<file path="src/rtl/mem_access_ctrl_if.sv">
// mem_access_ctrl_if
//   Groups the two sides of the memory-access controller into one bundle:
//   the request/response side facing the control unit (Req, Write, Addr,
//   WrData, Busy, Done, Error, RdData) and the main-memory bus (A, B, RD, WR,
//   ACK, Data).
//   modport master : view of the controller itself (drives the memory bus
//                    and the status/response signals).
//   modport slave  : view of the surrounding logic (control unit + memory).
interface mem_access_ctrl_if #(
  parameter int DATAWIDTH_BUS = 32
);
  // Control-unit side
  logic                     MEM_ACCESS_CTRL_Req_In;
  logic                     MEM_ACCESS_CTRL_Write_In;
  logic [DATAWIDTH_BUS-1:0] MEM_ACCESS_CTRL_Addr_InBus;
  logic [DATAWIDTH_BUS-1:0] MEM_ACCESS_CTRL_WrData_InBus;
  logic                     MEM_ACCESS_CTRL_Busy_Out;
  logic                     MEM_ACCESS_CTRL_Done_Out;
  logic                     MEM_ACCESS_CTRL_Error_Out;
  logic [DATAWIDTH_BUS-1:0] MEM_ACCESS_CTRL_RdData_OutBus;
  // Memory side
  logic [DATAWIDTH_BUS-1:0] MEM_ACCESS_CTRL_MemA_OutBus;
  logic [DATAWIDTH_BUS-1:0] MEM_ACCESS_CTRL_MemB_OutBus;
  logic                     MEM_ACCESS_CTRL_MemRD_Out;
  logic                     MEM_ACCESS_CTRL_MemWR_Out;
  logic                     MEM_ACCESS_CTRL_MemACK_In;
  logic [DATAWIDTH_BUS-1:0] MEM_ACCESS_CTRL_MemData_InBus;

  modport master (
    input  MEM_ACCESS_CTRL_Req_In,
    input  MEM_ACCESS_CTRL_Write_In,
    input  MEM_ACCESS_CTRL_Addr_InBus,
    input  MEM_ACCESS_CTRL_WrData_InBus,
    output MEM_ACCESS_CTRL_Busy_Out,
    output MEM_ACCESS_CTRL_Done_Out,
    output MEM_ACCESS_CTRL_Error_Out,
    output MEM_ACCESS_CTRL_RdData_OutBus,
    output MEM_ACCESS_CTRL_MemA_OutBus,
    output MEM_ACCESS_CTRL_MemB_OutBus,
    output MEM_ACCESS_CTRL_MemRD_Out,
    output MEM_ACCESS_CTRL_MemWR_Out,
    input  MEM_ACCESS_CTRL_MemACK_In,
    input  MEM_ACCESS_CTRL_MemData_InBus
  );

  modport slave (
    output MEM_ACCESS_CTRL_Req_In,
    output MEM_ACCESS_CTRL_Write_In,
    output MEM_ACCESS_CTRL_Addr_InBus,
    output MEM_ACCESS_CTRL_WrData_InBus,
    input  MEM_ACCESS_CTRL_Busy_Out,
    input  MEM_ACCESS_CTRL_Done_Out,
    input  MEM_ACCESS_CTRL_Error_Out,
    input  MEM_ACCESS_CTRL_RdData_OutBus,
    input  MEM_ACCESS_CTRL_MemA_OutBus,
    input  MEM_ACCESS_CTRL_MemB_OutBus,
    input  MEM_ACCESS_CTRL_MemRD_Out,
    input  MEM_ACCESS_CTRL_MemWR_Out,
    output MEM_ACCESS_CTRL_MemACK_In,
    output MEM_ACCESS_CTRL_MemData_InBus
  );
endinterface

</file>
<file path="src/rtl/mem_access_ctrl.sv">
// mem_access_ctrl
//   Bus-master side of the main-memory handshake. A single read or write
//   request from the control unit is latched in IDLE, the address, write
//   data and RD/WR strobe are driven in ACCESS until ACK arrives or the
//   timeout expires, and RECOVER inserts one strobe-low cycle before the
//   next access.
// Ports:
//   MEM_ACCESS_CTRL_CLOCK_50        : clock, all state on the rising edge
//   MEM_ACCESS_CTRL_ResetInHigh_In  : synchronous active-high reset
//   bus (mem_access_ctrl_if.master) : control-unit request/response signals
//                                     and the memory A/B/RD/WR/ACK/Data bus
module mem_access_ctrl #(
  parameter int DATAWIDTH_BUS  = 32,
  parameter int TIMEOUT_CYCLES = 8
) (
  input  logic                 MEM_ACCESS_CTRL_CLOCK_50,
  input  logic                 MEM_ACCESS_CTRL_ResetInHigh_In,
  mem_access_ctrl_if.master    bus
);

  localparam int CW = $clog2(TIMEOUT_CYCLES) + 1;
  localparam logic [CW-1:0] CNT_LAST = CW'(TIMEOUT_CYCLES - 1);

  typedef enum logic [1:0] {
    S_IDLE    = 2'd0,
    S_ACCESS  = 2'd1,
    S_RECOVER = 2'd2
  } state_t;

  state_t                   state_q, state_d;
  logic [CW-1:0]            cnt_q, cnt_d;
  logic                     write_q, write_d;
  logic                     rd_q, rd_d;
  logic                     wr_q, wr_d;
  logic                     done_q, done_d;
  logic                     err_q, err_d;
  logic [DATAWIDTH_BUS-1:0] addr_q, addr_d;
  logic [DATAWIDTH_BUS-1:0] memb_q, memb_d;
  logic [DATAWIDTH_BUS-1:0] rdata_q, rdata_d;

  logic ack_seen;
  logic timed_out;

  assign ack_seen  = bus.MEM_ACCESS_CTRL_MemACK_In;
  assign timed_out = (cnt_q == CNT_LAST);

  // State register
  always_ff @(posedge MEM_ACCESS_CTRL_CLOCK_50) begin
    if (MEM_ACCESS_CTRL_ResetInHigh_In) begin
      state_q <= S_IDLE;
      cnt_q   <= '0;
      write_q <= 1'b0;
      rd_q    <= 1'b0;
      wr_q    <= 1'b0;
      done_q  <= 1'b0;
      err_q   <= 1'b0;
      addr_q  <= '0;
      memb_q  <= '0;
      rdata_q <= '0;
    end else begin
      state_q <= state_d;
      cnt_q   <= cnt_d;
      write_q <= write_d;
      rd_q    <= rd_d;
      wr_q    <= wr_d;
      done_q  <= done_d;
      err_q   <= err_d;
      addr_q  <= addr_d;
      memb_q  <= memb_d;
      rdata_q <= rdata_d;
    end
  end

  // Next-state logic
  always_comb begin
    state_d = state_q;
    case (state_q)
      S_IDLE:    if (bus.MEM_ACCESS_CTRL_Req_In) state_d = S_ACCESS;
      S_ACCESS:  if (ack_seen || timed_out)      state_d = S_RECOVER;
      S_RECOVER: state_d = S_IDLE;
      default:   state_d = S_IDLE;
    endcase
  end

  // Registered-output next values. Done/Error are single-cycle pulses, so
  // they default low and are only raised on the ACCESS exit edge.
  always_comb begin
    cnt_d   = cnt_q;
    write_d = write_q;
    rd_d    = rd_q;
    wr_d    = wr_q;
    done_d  = 1'b0;
    err_d   = 1'b0;
    addr_d  = addr_q;
    memb_d  = memb_q;
    rdata_d = rdata_q;
    case (state_q)
      S_IDLE: begin
        rd_d = 1'b0;
        wr_d = 1'b0;
        if (bus.MEM_ACCESS_CTRL_Req_In) begin
          write_d = bus.MEM_ACCESS_CTRL_Write_In;
          addr_d  = bus.MEM_ACCESS_CTRL_Addr_InBus;
          // Reads park the write-data bus at zero.
          memb_d  = bus.MEM_ACCESS_CTRL_Write_In ? bus.MEM_ACCESS_CTRL_WrData_InBus : '0;
          rd_d    = ~bus.MEM_ACCESS_CTRL_Write_In;
          wr_d    = bus.MEM_ACCESS_CTRL_Write_In;
          cnt_d   = '0;
        end
      end
      S_ACCESS: begin
        if (ack_seen) begin
          if (!write_q) rdata_d = bus.MEM_ACCESS_CTRL_MemData_InBus;
          rd_d   = 1'b0;
          wr_d   = 1'b0;
          done_d = 1'b1;
        end else if (timed_out) begin
          rd_d  = 1'b0;
          wr_d  = 1'b0;
          err_d = 1'b1;
        end else begin
          cnt_d = cnt_q + CW'(1);
        end
      end
      S_RECOVER: begin
        rd_d = 1'b0;
        wr_d = 1'b0;
      end
      default: begin
        rd_d = 1'b0;
        wr_d = 1'b0;
      end
    endcase
  end

  assign bus.MEM_ACCESS_CTRL_Busy_Out      = (state_q != S_IDLE);
  assign bus.MEM_ACCESS_CTRL_Done_Out      = done_q;
  assign bus.MEM_ACCESS_CTRL_Error_Out     = err_q;
  assign bus.MEM_ACCESS_CTRL_RdData_OutBus = rdata_q;
  assign bus.MEM_ACCESS_CTRL_MemA_OutBus   = addr_q;
  assign bus.MEM_ACCESS_CTRL_MemB_OutBus   = memb_q;
  assign bus.MEM_ACCESS_CTRL_MemRD_Out     = rd_q;
  assign bus.MEM_ACCESS_CTRL_MemWR_Out     = wr_q;

endmodule

</file>
<file path="src/flat_wrapper.sv">
// flat-port wrapper written by rule: the top's interface ports become plain ports
module mem_access_ctrl_flat 
#(
  parameter int DATAWIDTH_BUS  = 32,
  parameter int TIMEOUT_CYCLES = 8
)
  (MEM_ACCESS_CTRL_CLOCK_50, MEM_ACCESS_CTRL_ResetInHigh_In, bus_MEM_ACCESS_CTRL_Req_In, bus_MEM_ACCESS_CTRL_Write_In, bus_MEM_ACCESS_CTRL_Addr_InBus, bus_MEM_ACCESS_CTRL_WrData_InBus, bus_MEM_ACCESS_CTRL_Busy_Out, bus_MEM_ACCESS_CTRL_Done_Out, bus_MEM_ACCESS_CTRL_Error_Out, bus_MEM_ACCESS_CTRL_RdData_OutBus, bus_MEM_ACCESS_CTRL_MemA_OutBus, bus_MEM_ACCESS_CTRL_MemB_OutBus, bus_MEM_ACCESS_CTRL_MemRD_Out, bus_MEM_ACCESS_CTRL_MemWR_Out, bus_MEM_ACCESS_CTRL_MemACK_In, bus_MEM_ACCESS_CTRL_MemData_InBus);
  mem_access_ctrl_if #(.DATAWIDTH_BUS(DATAWIDTH_BUS)) bus_i ();
  input  logic MEM_ACCESS_CTRL_CLOCK_50;
  input  logic MEM_ACCESS_CTRL_ResetInHigh_In;
  input wire logic [$bits(bus_i.MEM_ACCESS_CTRL_Req_In)-1:0] bus_MEM_ACCESS_CTRL_Req_In;
  input wire logic [$bits(bus_i.MEM_ACCESS_CTRL_Write_In)-1:0] bus_MEM_ACCESS_CTRL_Write_In;
  input wire logic [$bits(bus_i.MEM_ACCESS_CTRL_Addr_InBus)-1:0] bus_MEM_ACCESS_CTRL_Addr_InBus;
  input wire logic [$bits(bus_i.MEM_ACCESS_CTRL_WrData_InBus)-1:0] bus_MEM_ACCESS_CTRL_WrData_InBus;
  output wire logic [$bits(bus_i.MEM_ACCESS_CTRL_Busy_Out)-1:0] bus_MEM_ACCESS_CTRL_Busy_Out;
  output wire logic [$bits(bus_i.MEM_ACCESS_CTRL_Done_Out)-1:0] bus_MEM_ACCESS_CTRL_Done_Out;
  output wire logic [$bits(bus_i.MEM_ACCESS_CTRL_Error_Out)-1:0] bus_MEM_ACCESS_CTRL_Error_Out;
  output wire logic [$bits(bus_i.MEM_ACCESS_CTRL_RdData_OutBus)-1:0] bus_MEM_ACCESS_CTRL_RdData_OutBus;
  output wire logic [$bits(bus_i.MEM_ACCESS_CTRL_MemA_OutBus)-1:0] bus_MEM_ACCESS_CTRL_MemA_OutBus;
  output wire logic [$bits(bus_i.MEM_ACCESS_CTRL_MemB_OutBus)-1:0] bus_MEM_ACCESS_CTRL_MemB_OutBus;
  output wire logic [$bits(bus_i.MEM_ACCESS_CTRL_MemRD_Out)-1:0] bus_MEM_ACCESS_CTRL_MemRD_Out;
  output wire logic [$bits(bus_i.MEM_ACCESS_CTRL_MemWR_Out)-1:0] bus_MEM_ACCESS_CTRL_MemWR_Out;
  input wire logic [$bits(bus_i.MEM_ACCESS_CTRL_MemACK_In)-1:0] bus_MEM_ACCESS_CTRL_MemACK_In;
  input wire logic [$bits(bus_i.MEM_ACCESS_CTRL_MemData_InBus)-1:0] bus_MEM_ACCESS_CTRL_MemData_InBus;
  assign bus_i.MEM_ACCESS_CTRL_Req_In = bus_MEM_ACCESS_CTRL_Req_In;
  assign bus_i.MEM_ACCESS_CTRL_Write_In = bus_MEM_ACCESS_CTRL_Write_In;
  assign bus_i.MEM_ACCESS_CTRL_Addr_InBus = bus_MEM_ACCESS_CTRL_Addr_InBus;
  assign bus_i.MEM_ACCESS_CTRL_WrData_InBus = bus_MEM_ACCESS_CTRL_WrData_InBus;
  assign bus_MEM_ACCESS_CTRL_Busy_Out = bus_i.MEM_ACCESS_CTRL_Busy_Out;
  assign bus_MEM_ACCESS_CTRL_Done_Out = bus_i.MEM_ACCESS_CTRL_Done_Out;
  assign bus_MEM_ACCESS_CTRL_Error_Out = bus_i.MEM_ACCESS_CTRL_Error_Out;
  assign bus_MEM_ACCESS_CTRL_RdData_OutBus = bus_i.MEM_ACCESS_CTRL_RdData_OutBus;
  assign bus_MEM_ACCESS_CTRL_MemA_OutBus = bus_i.MEM_ACCESS_CTRL_MemA_OutBus;
  assign bus_MEM_ACCESS_CTRL_MemB_OutBus = bus_i.MEM_ACCESS_CTRL_MemB_OutBus;
  assign bus_MEM_ACCESS_CTRL_MemRD_Out = bus_i.MEM_ACCESS_CTRL_MemRD_Out;
  assign bus_MEM_ACCESS_CTRL_MemWR_Out = bus_i.MEM_ACCESS_CTRL_MemWR_Out;
  assign bus_i.MEM_ACCESS_CTRL_MemACK_In = bus_MEM_ACCESS_CTRL_MemACK_In;
  assign bus_i.MEM_ACCESS_CTRL_MemData_InBus = bus_MEM_ACCESS_CTRL_MemData_InBus;
  mem_access_ctrl #(.DATAWIDTH_BUS(DATAWIDTH_BUS), .TIMEOUT_CYCLES(TIMEOUT_CYCLES)) u_core (.MEM_ACCESS_CTRL_CLOCK_50(MEM_ACCESS_CTRL_CLOCK_50), .MEM_ACCESS_CTRL_ResetInHigh_In(MEM_ACCESS_CTRL_ResetInHigh_In), .bus(bus_i));
endmodule
</file>
<file path="config.mk">
export PLATFORM = ihp-sg13g2
export DESIGN_NAME = mem_access_ctrl_flat
export DESIGN_NICKNAME = d
export VERILOG_FILES = /design/src/rtl/mem_access_ctrl_if.sv /design/src/rtl/mem_access_ctrl.sv /design/src/flat_wrapper.sv
export SDC_FILE = /design/constraint.sdc
export NUM_CORES = 1
export LEC_CHECK = 0
export BUFFER_PORTS_ARGS = -buffer_cell sg13g2_buf_2
export CORE_ASPECT_RATIO = 0.9
export CORE_MARGIN = 17
export CORE_UTILIZATION = 54
export DETAILED_ROUTE_END_ITERATION = 12
export PLACE_DENSITY = 0.95
export RECOVER_POWER = 50
export SYNTH_ARGS = -nofsm -noshare
export SYNTH_HDL_FRONTEND = slang
export SYNTH_SLANG_ARGS = --single-unit
</file>
<file path="constraint.sdc">
create_clock -name MEM_ACCESS_CTRL_CLOCK_50 -period 1.8 [get_ports MEM_ACCESS_CTRL_CLOCK_50]
set_input_delay 0.36 -clock MEM_ACCESS_CTRL_CLOCK_50 [delete_from_list [all_inputs] [get_ports MEM_ACCESS_CTRL_CLOCK_50]]
set_output_delay 0.36 -clock MEM_ACCESS_CTRL_CLOCK_50 [all_outputs]
set_load 0.02 [all_outputs]
</file>
==> results of run 1 <==
## per-stage QoR
step / hold slack, ns / power (uW)
floorplan: 0.271 / 3740
global placement: 0.282 / 3900
detailed placement: 0.287 / 3920
CTS: 0.178 / 5140
global route: 0.153 / 5270
finish: 0.192 / 5100
## cells by family after synthesis
logic type             Yosys count  share of synthesized area (%)
AOI/OAI and AO/OA              105                           12.5
buffers and inverters           40                           6.83
DFF                            107                           59.1
muxes                            1                          0.205
other                            1                         0.0818
and+or+nand+nor                227                           21.3
## registers in the layout, indices dropped and copies added (netlist names)
name                                      cells
u_core.bus.MEM_ACCESS_CTRL_Done_Out           1
u_core.bus.MEM_ACCESS_CTRL_Error_Out          1
u_core.bus.MEM_ACCESS_CTRL_MemA_OutBus       32
u_core.bus.MEM_ACCESS_CTRL_MemB_OutBus       32
u_core.bus.MEM_ACCESS_CTRL_MemRD_Out          1
u_core.bus.MEM_ACCESS_CTRL_MemWR_Out          1
u_core.bus.MEM_ACCESS_CTRL_RdData_OutBus     32
u_core.cnt_q                                  4
u_core.state_q                                2
u_core.write_q                                1
## cell usage in the layout, fill, tap and decap left out, drive strengths merged
cell	netlist	final
tiehi	1	107
a21oi	100	100
or2	3	3
or3	1	1
nor2b	3	3
a21o	2	2
o21ai	3	3
and2	1	1
mux2	1	1
dfrbpq	107	107
nor3	3	3
nand2b	7	7
nor2	7	7
buf	38	271
nand2	163	163
inv	2	7
nand3b	3	3
nor4	1	1
nand3	35	35
## area by class of cell
cell class                      instances  share of cell area [%]
Clock inverter                          5                   0.237
Inverter                                2                  0.0947
Timing Repair Buffer                  254                    17.8
Tie cell                              107                    6.75
Sequential cell                       107                    45.6
Clock buffer                           17                    3.41
Multi-Input combinational cell        333                    26.1
## critical path, delay by kind of cell (launching register included)
kind	cells	cell delay, ns
compound gates	1	0.12
simple gates	3	0.50
flops	1	0.20
buf+inv	2	0.43
## report_power, final
part / internal (uW) / switching [uW]
registers: 3350 / 37.8
clock network: 679 / 552
logic: 173 / 308
total: 4200 / 898
## metal layers
metal | part of all wire [%] | GRT usage, % | up-vias
Metal4 | 2.6 | 0 | 0
Metal5 | 0 | 0 | -
Metal3 | 42 | 15.2 | 83
Metal2 | 55 | 28.2 | 1925
Metal1 | - | - | 2242
## final timing paths
kind	startpoint	depth (start not counted)	endpoint
max	u_core.state_q[0]	6	u_core.bus.MEM_ACCESS_CTRL_MemB_OutBus[8]
min	bus_MEM_ACCESS_CTRL_Addr_InBus[10]	3	u_core.bus.MEM_ACCESS_CTRL_MemA_OutBus[10]
max reg2reg	u_core.state_q[0]	6	u_core.bus.MEM_ACCESS_CTRL_MemB_OutBus[8]
min reg2reg	u_core.bus.MEM_ACCESS_CTRL_MemB_OutBus[1]	2	u_core.bus.MEM_ACCESS_CTRL_MemB_OutBus[1]
==> impl_metrics.py, run 1 <==
metrics = {
    "clocking": {
        "cts_buffer_depth": 2,
        "post-cts-setup-buffers": 0,
        "cts-buffers-inserted": 17,
        "cts_tree": "done",
        "cts_root_buffer": "buf_4",
        "clk_pin_slew_ns": 0.04,
        "cts_resized": 0,
        "cts_max_level": 4,
        "cts.sinks": 107,
        "cts_hold_buf": 0,
        "clock_latency_ns": 0.33,
    },
    "synthesis": {
        "yosysTopAreaCell": "dfrbpq_1",
        "ys_seq_area_share_pct": 59.1,
        "ys_top_cells_by_count": "nand2_1, dfrbpq_1, a21oi_1",
        "synth.top_cell.area_share_pct": 59.1,
        "synth_flop_cell": "dfrbpq_1",
        "netlist_instances": 481,
        "yosysWarnings": 1,
        "synth.distinct_cells": 29,
        "syn-cell-area_sq_um": 8870,
        "synth.most_common_cell": "nand2_1",
        "synth-seq-cells": 107,
        "synth_area_per_cell_sq_um": 18.4,
        "yosys-top-cells-area": "dfrbpq_1, nand2_1, a21oi_1",
    },
    "final_layout": {
        "n_antenna_cell": 0,
        "final_area_sq_um": 11500,
        "multi_input_area_sq_um": 3010,
        "area_growth_syn_to_layout_pct": 29.7,
        "fin_util_pct": 73.0,
        "seq_area_sq_um": 5240,
        "nets": 923,
        "instances_no_fill": 825,
        "fill_cells": 751,
        "drive_gt1_share_pct": 22.7,
    },
    "sta": {
        "worst_slew_pin_slew_ns": 0.304,
        "max_slew_margin_pct": 87.9,
        "final-hold-violation-count": 0,
        "grt_setup_unrepaired": "false",
        "fin_crit_sh_pct": 76.5,
        "finalSetupViolCount": 0,
        "layout_setup_ws_ns": 0.423,
        "max_freq_mhz": 726,
        "finalMaxSlewViolations": 0,
        "fin_setup_tns_ns": 0,
        "fin_skew_ns": 0.00736,
        "fin_crit_ns": 1.38,
        "drv_fanout": 1,
    },
    "route": {
        "routedWlPerCell_um": 24.9,
        "wl_metal3_um": 8640,
        "wl_um": 20600,
        "metal2_length_um": 11400,
        "drc": 0,
        "vias_per_cell": 5.15,
        "drtIter0Drc": 254,
        "antenna_left": 0,
        "route.metal4.wl_um": 530,
        "dr.pass1.iters": 4,
        "via_count": 4250,
    },
    "worst_setup_path": {
        "cp_cell_sequence": "nand2b_2 > nor2_1 > buf_1 > buf_1 > nand3_1 > a21oi_1",
        "rrSetupSlack_ns": 0.42,
        "required_ns": 2.00,
        "cp-start-kind": "flop",
        "cp_max_fo": 8,
        "cp_slowest_cell": "nor2_1",
        "worstSetupEndpointType": "flop",
        "timing.critical_path.mode_cell": "buf_1",
        "max_stage_delay_ns": 0.25,
        "arrival_ns": 1.57,
        "crit_type": "flop to flop",
    },
    "floorplan": {
        "start_util_pct": 56.3,
        "taps": 0,
        "ioPinCount": 202,
        "fp.dieW_um": 169,
        "core_sq_um": 15700,
        "die_area_sq_um": 26300,
        "row_count": 31,
        "die_y_um": 156,
    },
    "min_path": {
        "hp-class": "input pin to flop",
    },
    "pwr": {
        "power_leakage_uw": 0.325,
        "p_per_area_nw_per_um2": 443,
        "ir_worst_vdd_uv": 7910,
    },
    "grt": {
        "grt_pass1_wl_um": 31100,
        "overflow": 0,
        "grt_pass1_vias": 4362,
        "track_usage_pct": 10.5,
        "antenna_found_initial": 0,
        "grt_max_degree": 17,
    },
    "status": {
        "failed_checks": "max-fanout violations",
        "status": "complete, but fails checks",
    },
    "placement": {
        "port_buffers": 201,
        "dp.cells": 803,
        "placed_area_sq_um": 11300,
        "dp_slack_ns": 0.412,
        "dp.final_hpwl_um": 17300,
        "gp_congestion": 0.574,
    },
    "job": {
        "cap_violations": 0,
    },
}
Power figures use the tool's default switching activity.
==> run 2, diff against run 1 <==
Settings changed: CORE_UTILIZATION 54 to 50, PLACE_DENSITY 0.95 to 0.91.
Clock period 1.8 ns to 1.3 ns, I/O delays scaled along.
==> run 2 against run 1 <==
Combinational power is 44% higher. Sequential share of layout area is 1.9 points lower. The flow still finishes with violations (max-fanout violations). Hold slack worse by 0.057 ns. Non-clock buffer count is 6 higher. Largest cell class unchanged. Register-to-register slack worse by 0.25 ns.
==> impl_metrics.py, run 2 (synthesis gave the netlist of run 1 again) <==
metrics = {
    "status": {
        "status": "complete, but fails checks",
        "failed_checks": "max-fanout violations",
    },
    "grt": {
        "antenna_found_initial": 0,
        "grt_pass1_wl_um": 31000,
        "track_usage_pct": 9.75,
        "grt_pass1_vias": 4430,
        "overflow": 0,
        "grt_max_degree": 17,
    },
    "clocking": {
        "cts_max_level": 4,
        "cts_hold_buf": 0,
        "cts_buffer_depth": 2,
        "cts-buffers-inserted": 17,
        "cts_root_buffer": "buf_8",
        "cts_tree": "done",
        "clock_latency_ns": 0.29,
        "cts.sinks": 107,
        "post-cts-setup-buffers": 0,
        "clk_pin_slew_ns": 0.03,
        "cts_resized": 0,
    },
    "sta": {
        "worst_slew_pin_slew_ns": 0.241,
        "drv_fanout": 1,
        "finalSetupViolCount": 0,
        "fin_crit_sh_pct": 86.6,
        "grt_setup_unrepaired": "false",
        "finalMaxSlewViolations": 0,
        "max_freq_mhz": 889,
        "fin_skew_ns": 0.00967,
        "fin_crit_ns": 1.13,
        "final-hold-violation-count": 0,
        "max_slew_margin_pct": 90.4,
        "fin_setup_tns_ns": 0,
    },
    "final_layout": {
        "drive_gt1_share_pct": 23.6,
        "final_cell_mix": "buf_1, nand2_1, buf_2, dfrbpq_1, tiehi",
        "nets": 929,
        "fin_util_pct": 71.0,
        "fill_cells": 823,
        "n_antenna_cell": 0,
        "layout_commonest_cell": "buf_1",
        "area_growth_syn_to_layout_pct": 35.3,
    },
    "route": {
        "wl_um": 20400,
        "drc": 0,
        "routedWlPerCell_um": 24.5,
        "antenna_left": 0,
        "drtIter0Drc": 220,
        "dr.pass1.iters": 4,
        "vias_per_cell": 5.15,
        "via_count": 4277,
    },
    "worst_setup_path": {
        "cp-start-kind": "flop",
        "rr_worst_depth": 6,
        "rrSetupSlack_ns": 0.17,
        "worstSetupEndpointType": "flop",
        "crit_type": "flop to flop",
        "reg2reg_to": "u_core.bus.MEM_ACCESS_CTRL_RdData_OutBus[31]",
        "r2r-start": "u_core.state_q[1]",
        "arrival_ns": 1.30,
        "cp_max_fo": 8,
        "required_ns": 1.47,
    },
    "min_path": {
        "worstHoldPathCells": 3,
        "min_to": "u_core.bus.MEM_ACCESS_CTRL_RdData_OutBus[15]",
        "hold_start": "bus_MEM_ACCESS_CTRL_MemData_InBus[15]",
        "hp-class": "input pin to flop",
    },
    "pwr": {
        "intPower_uw": 6760,
        "switching_share_pct": 17.4,
        "ir_worst_vdd_uv": 8690,
        "switchingPower_uw": 1430,
        "pwr-share-clk_pct": 34.2,
        "p_seq_share_pct": 57.3,
        "p_per_area_nw_per_um2": 682,
        "power_leakage_uw": 0.377,
        "power_frac_comb_pct": 8.5,
    },
    "job": {
        "cap_violations": 0,
    },
    "floorplan": {
        "core_sq_um": 16900,
        "row_count": 32,
        "ioPinCount": 202,
        "taps": 0,
        "die_area_sq_um": 28000,
        "fp.dieW_um": 174,
        "start_util_pct": 52.5,
        "die_y_um": 160,
    },
    "placement": {
        "gp_congestion": 0.563,
        "port_buffers": 201,
        "dp.final_hpwl_um": 16900,
    },
}
run 2: area by class of cell:
cell class                      count  area [sq um]  share of cell area [%]
Multi-Input combinational cell    333          3010                    25.1
Tie cell                          107           777                    6.47
Clock inverter                      5          27.2                   0.227
Timing Repair Buffer              260          2180                    18.2
Clock buffer                       17           749                    6.24
Sequential cell                   107          5240                    43.7
Inverter                            2          10.9                  0.0907
run 2: how the worst max path moves through the flow:
stage                                             start                                           end
final                                 u_core.state_q[1]  u_core.bus.MEM_ACCESS_CTRL_RdData_OutBus[31]
after global routing                  u_core.state_q[0]                               u_core.cnt_q[0]
after CTS                             u_core.state_q[0]     u_core.bus.MEM_ACCESS_CTRL_MemA_OutBus[0]
after detailed placement  bus_MEM_ACCESS_CTRL_MemACK_In   u_core.bus.MEM_ACCESS_CTRL_RdData_OutBus[2]
after global placement    bus_MEM_ACCESS_CTRL_MemACK_In   u_core.bus.MEM_ACCESS_CTRL_RdData_OutBus[3]
after floorplan           bus_MEM_ACCESS_CTRL_MemACK_In  u_core.bus.MEM_ACCESS_CTRL_RdData_OutBus[25]
run 2: metrics by stage:
stage	power (uW)	hold WS, ns	setup WS [ns]	instances	area (sq um)
2_1_floorplan	5180	0.271	0.398	587	9640
3_3_place_gp	5420	0.279	0.172	809	11400
3_5_place_dp	5450	0.283	0.0869	809	11400
4_1_cts	8250	0.117	0.182	831	12200
5_1_grt	8420	0.116	0.0664	831	12000
6_report	8190	0.135	0.175	831	12000
run 2: layer usage:
layer,up-vias,wire length (um),global-route usage [%]
Metal1,2262,-,-
Metal5,-,4,0
Metal3,90,8940,14.9
Metal4,2,462,0
Metal2,1923,10900,25.3
run 2: worst max-delay path, stage by stage, from the launching register on:
cell and delay [ns]:
dfrbpq_1 0.22, nand2b_1 0.15, nand2b_1 0.11, buf_1 0.14, buf_1 0.21, nand2_1 0.11
a21oi_1 0.08
run 2: power by group through the flow:
| stage | Combinational, uW | Clock, uW | Sequential [uW] |
|---|---|---|---|
| 2_1_floorplan | 375 | 0 | 4800 |
| 3_3_place_gp | 689 | 0 | 4730 |
| 3_5_place_dp | 711 | 0 | 4740 |
| 4_1_cts | 715 | 2840 | 4700 |
| 5_1_grt | 759 | 2950 | 4700 |
| 6_report | 693 | 2800 | 4690 |
==> run 3, diff against run 2 <==
Settings changed: BUFFER_PORTS_ARGS -buffer_cell sg13g2_buf_2 to default, CORE_UTILIZATION 50 to 61, DONT_BUFFER_PORTS from default to 1, PLACE_DENSITY 0.91 to 0.9.
==> run 3 against run 2 <==
The run ends with negative hold slack, max-fanout violations unresolved. Clock power fell by 39%. Clock-buffer cell count did not move. Combinational power fell by 40%. Non-clock buffer count fell by 204. Critical path depth did not move. Cell count fell by 25%. Highest routed layer is now Metal4.
==> impl_metrics.py, run 3 (synthesis gave the netlist of run 1 again) <==
metrics = {
    "clocking": {
        "cts_buffer_depth": 2,
        "clock_latency_ns": 0.33,
        "post-cts-setup-buffers": 0,
        "cts_tree": "done",
        "cts_root_buffer": "buf_4",
        "cts-buffers-inserted": 17,
        "cts.sinks": 107,
        "cts_max_level": 4,
        "clk_pin_slew_ns": 0.04,
    },
    "floorplan": {
        "die_area_sq_um": 23900,
        "ioPinCount": 202,
        "die_y_um": 148,
        "taps": 0,
        "start_util_pct": 63.9,
        "fp.dieW_um": 161,
        "row_count": 29,
        "core_sq_um": 13900,
    },
    "sta": {
        "fin_skew_ns": 0.00435,
        "grt_setup_unrepaired": "false",
        "fin_setup_tns_ns": 0,
        "fin_crit_sh_pct": 88.9,
        "layout_setup_ws_ns": 0.144,
        "final-hold-violation-count": 9,
        "max_freq_mhz": 865,
        "finalSetupViolCount": 0,
        "drv_fanout": 2,
        "holdWs_ns": -0.00845,
        "max_slew_margin_pct": 77.6,
        "finalMaxSlewViolations": 0,
        "worst_slew_pin_slew_ns": 0.562,
        "fin_crit_ns": 1.16,
    },
    "worst_setup_path": {
        "crit_type": "flop to flop",
        "r2r-start": "u_core.state_q[0]",
        "cp_max_fo": 8,
        "cp-start-kind": "flop",
        "required_ns": 1.49,
        "worstSetupEndpointType": "flop",
        "arrival_ns": 1.35,
        "rr_worst_depth": 6,
        "reg2reg_to": "u_core.bus.MEM_ACCESS_CTRL_MemB_OutBus[15]",
        "rrSetupSlack_ns": 0.14,
    },
    "min_path": {
        "hp-class": "input pin to flop",
        "min_to": "u_core.bus.MEM_ACCESS_CTRL_MemA_OutBus[20]",
        "worstHoldPathCells": 1,
        "hold_start": "MEM_ACCESS_CTRL_ResetInHigh_In",
    },
    "grt": {
        "antenna_found_initial": 0,
        "grt_max_degree": 102,
        "track_usage_pct": 9.63,
        "grt_pass1_vias": 3492,
        "overflow": 0,
        "grt_pass1_wl_um": 25900,
    },
    "final_layout": {
        "fill_cells": 574,
        "final_cell_mix": "nand2_1, dfrbpq_1, tiehi, a21oi_1, nand3_1",
        "nets": 725,
        "drive_gt1_share_pct": 14.0,
        "layout_commonest_cell": "nand2_1",
        "n_antenna_cell": 0,
        "area_growth_syn_to_layout_pct": 14.6,
    },
    "route": {
        "vias_per_cell": 5.86,
        "wl_um": 18100,
        "routedWlPerCell_um": 28.9,
        "antenna_left": 0,
        "via_count": 3674,
        "dr.pass1.iters": 4,
        "drc": 0,
        "drtIter0Drc": 182,
    },
    "pwr": {
        "ir_worst_vdd_uv": 30400,
        "power_leakage_uw": 0.297,
        "p_per_area_nw_per_um2": 679,
        "power.total_uw": 6910,
    },
    "placement": {
        "port_buffers": 0,
        "dp.final_hpwl_um": 13800,
        "dp_slack_ns": 0.128,
        "gp_congestion": 0.545,
    },
    "job": {
        "cap_violations": 0,
    },
    "status": {
        "failed_checks": "negative hold slack, max-fanout violations",
        "status": "complete, but fails checks",
    },
}
[run 3: worst max-delay path by stage]
stage                                  startpoint                                            to  slack (ns)  cells after the start
detailed placement     bus_MEM_ACCESS_CTRL_Req_In    u_core.bus.MEM_ACCESS_CTRL_MemB_OutBus[15]        0.13                      6
global route                    u_core.state_q[0]    u_core.bus.MEM_ACCESS_CTRL_MemB_OutBus[15]        0.05                      6
finish                          u_core.state_q[0]    u_core.bus.MEM_ACCESS_CTRL_MemB_OutBus[15]        0.14                      6
floorplan           bus_MEM_ACCESS_CTRL_MemACK_In  u_core.bus.MEM_ACCESS_CTRL_RdData_OutBus[25]        0.40                      5
CTS                             u_core.state_q[0]    u_core.bus.MEM_ACCESS_CTRL_MemB_OutBus[15]        0.11                      6
global placement       bus_MEM_ACCESS_CTRL_Req_In    u_core.bus.MEM_ACCESS_CTRL_MemA_OutBus[15]        0.25                      6
[run 3: per-layer routing]
metal	part of all wire, %	routed length [um]	track usage [%]
Metal2	58	10500	25.6
Metal3	40	7300	14.3
Metal4	1.6	283	0
Metal5	0	0	0
[run 3: critical path, stage by stage, from the launching register on]
cell and delay [ns]:
dfrbpq_1 0.19, nand2b_2 0.13, nor2_2 0.13, buf_2 0.16
buf_2 0.15, nand3_1 0.13, a21oi_1 0.13
[run 3: timing repair]
| action | CTS | global route |
|---|---|---|
| hold buffers | 2 | 22 |
| endpoints found under the setup margin | 0 | 1 |
| gates resized for setup | 0 | 1 |
| endpoints found under the hold margin | 8 | 17 |
[run 3: power by group]
part | switching (uW) | internal [uW] | total, uW
Combinational | 244 | 170 | 414
Clock | 763 | 940 | 1700
Sequential | 152 | 4640 | 4790
Total | 1160 | 5750 | 6910
[run 3: area by class of cell]
| type | count | area [sq um] | share of cell area, % |
|---|---|---|---|
| flip-flops and latches | 107 | 5240 | 51.6 |
| multi-input cells | 333 | 3020 | 29.7 |
| tie cells | 107 | 777 | 7.64 |
| repair buffers | 56 | 702 | 6.91 |
| clock buffers | 17 | 392 | 3.86 |
| clock inverters | 5 | 27.2 | 0.268 |
| inverters | 2 | 10.9 | 0.107 |
[run 3: metrics by stage]
step / hold slack (ns) / instances / cell area [sq um] / utilization (%)
2_1_floorplan: 0.271 / 587 / 9640 / -
3_3_place_gp: 0.287 / 581 / 9350 / 67.3
3_5_place_dp: 0.293 / 581 / 9350 / 67.3
4_1_cts: 0.00178 / 605 / 9810 / 70.6
5_1_grt: 0.000498 / 627 / 10200 / 73.2
6_report: -0.00845 / 627 / 10200 / 73.2
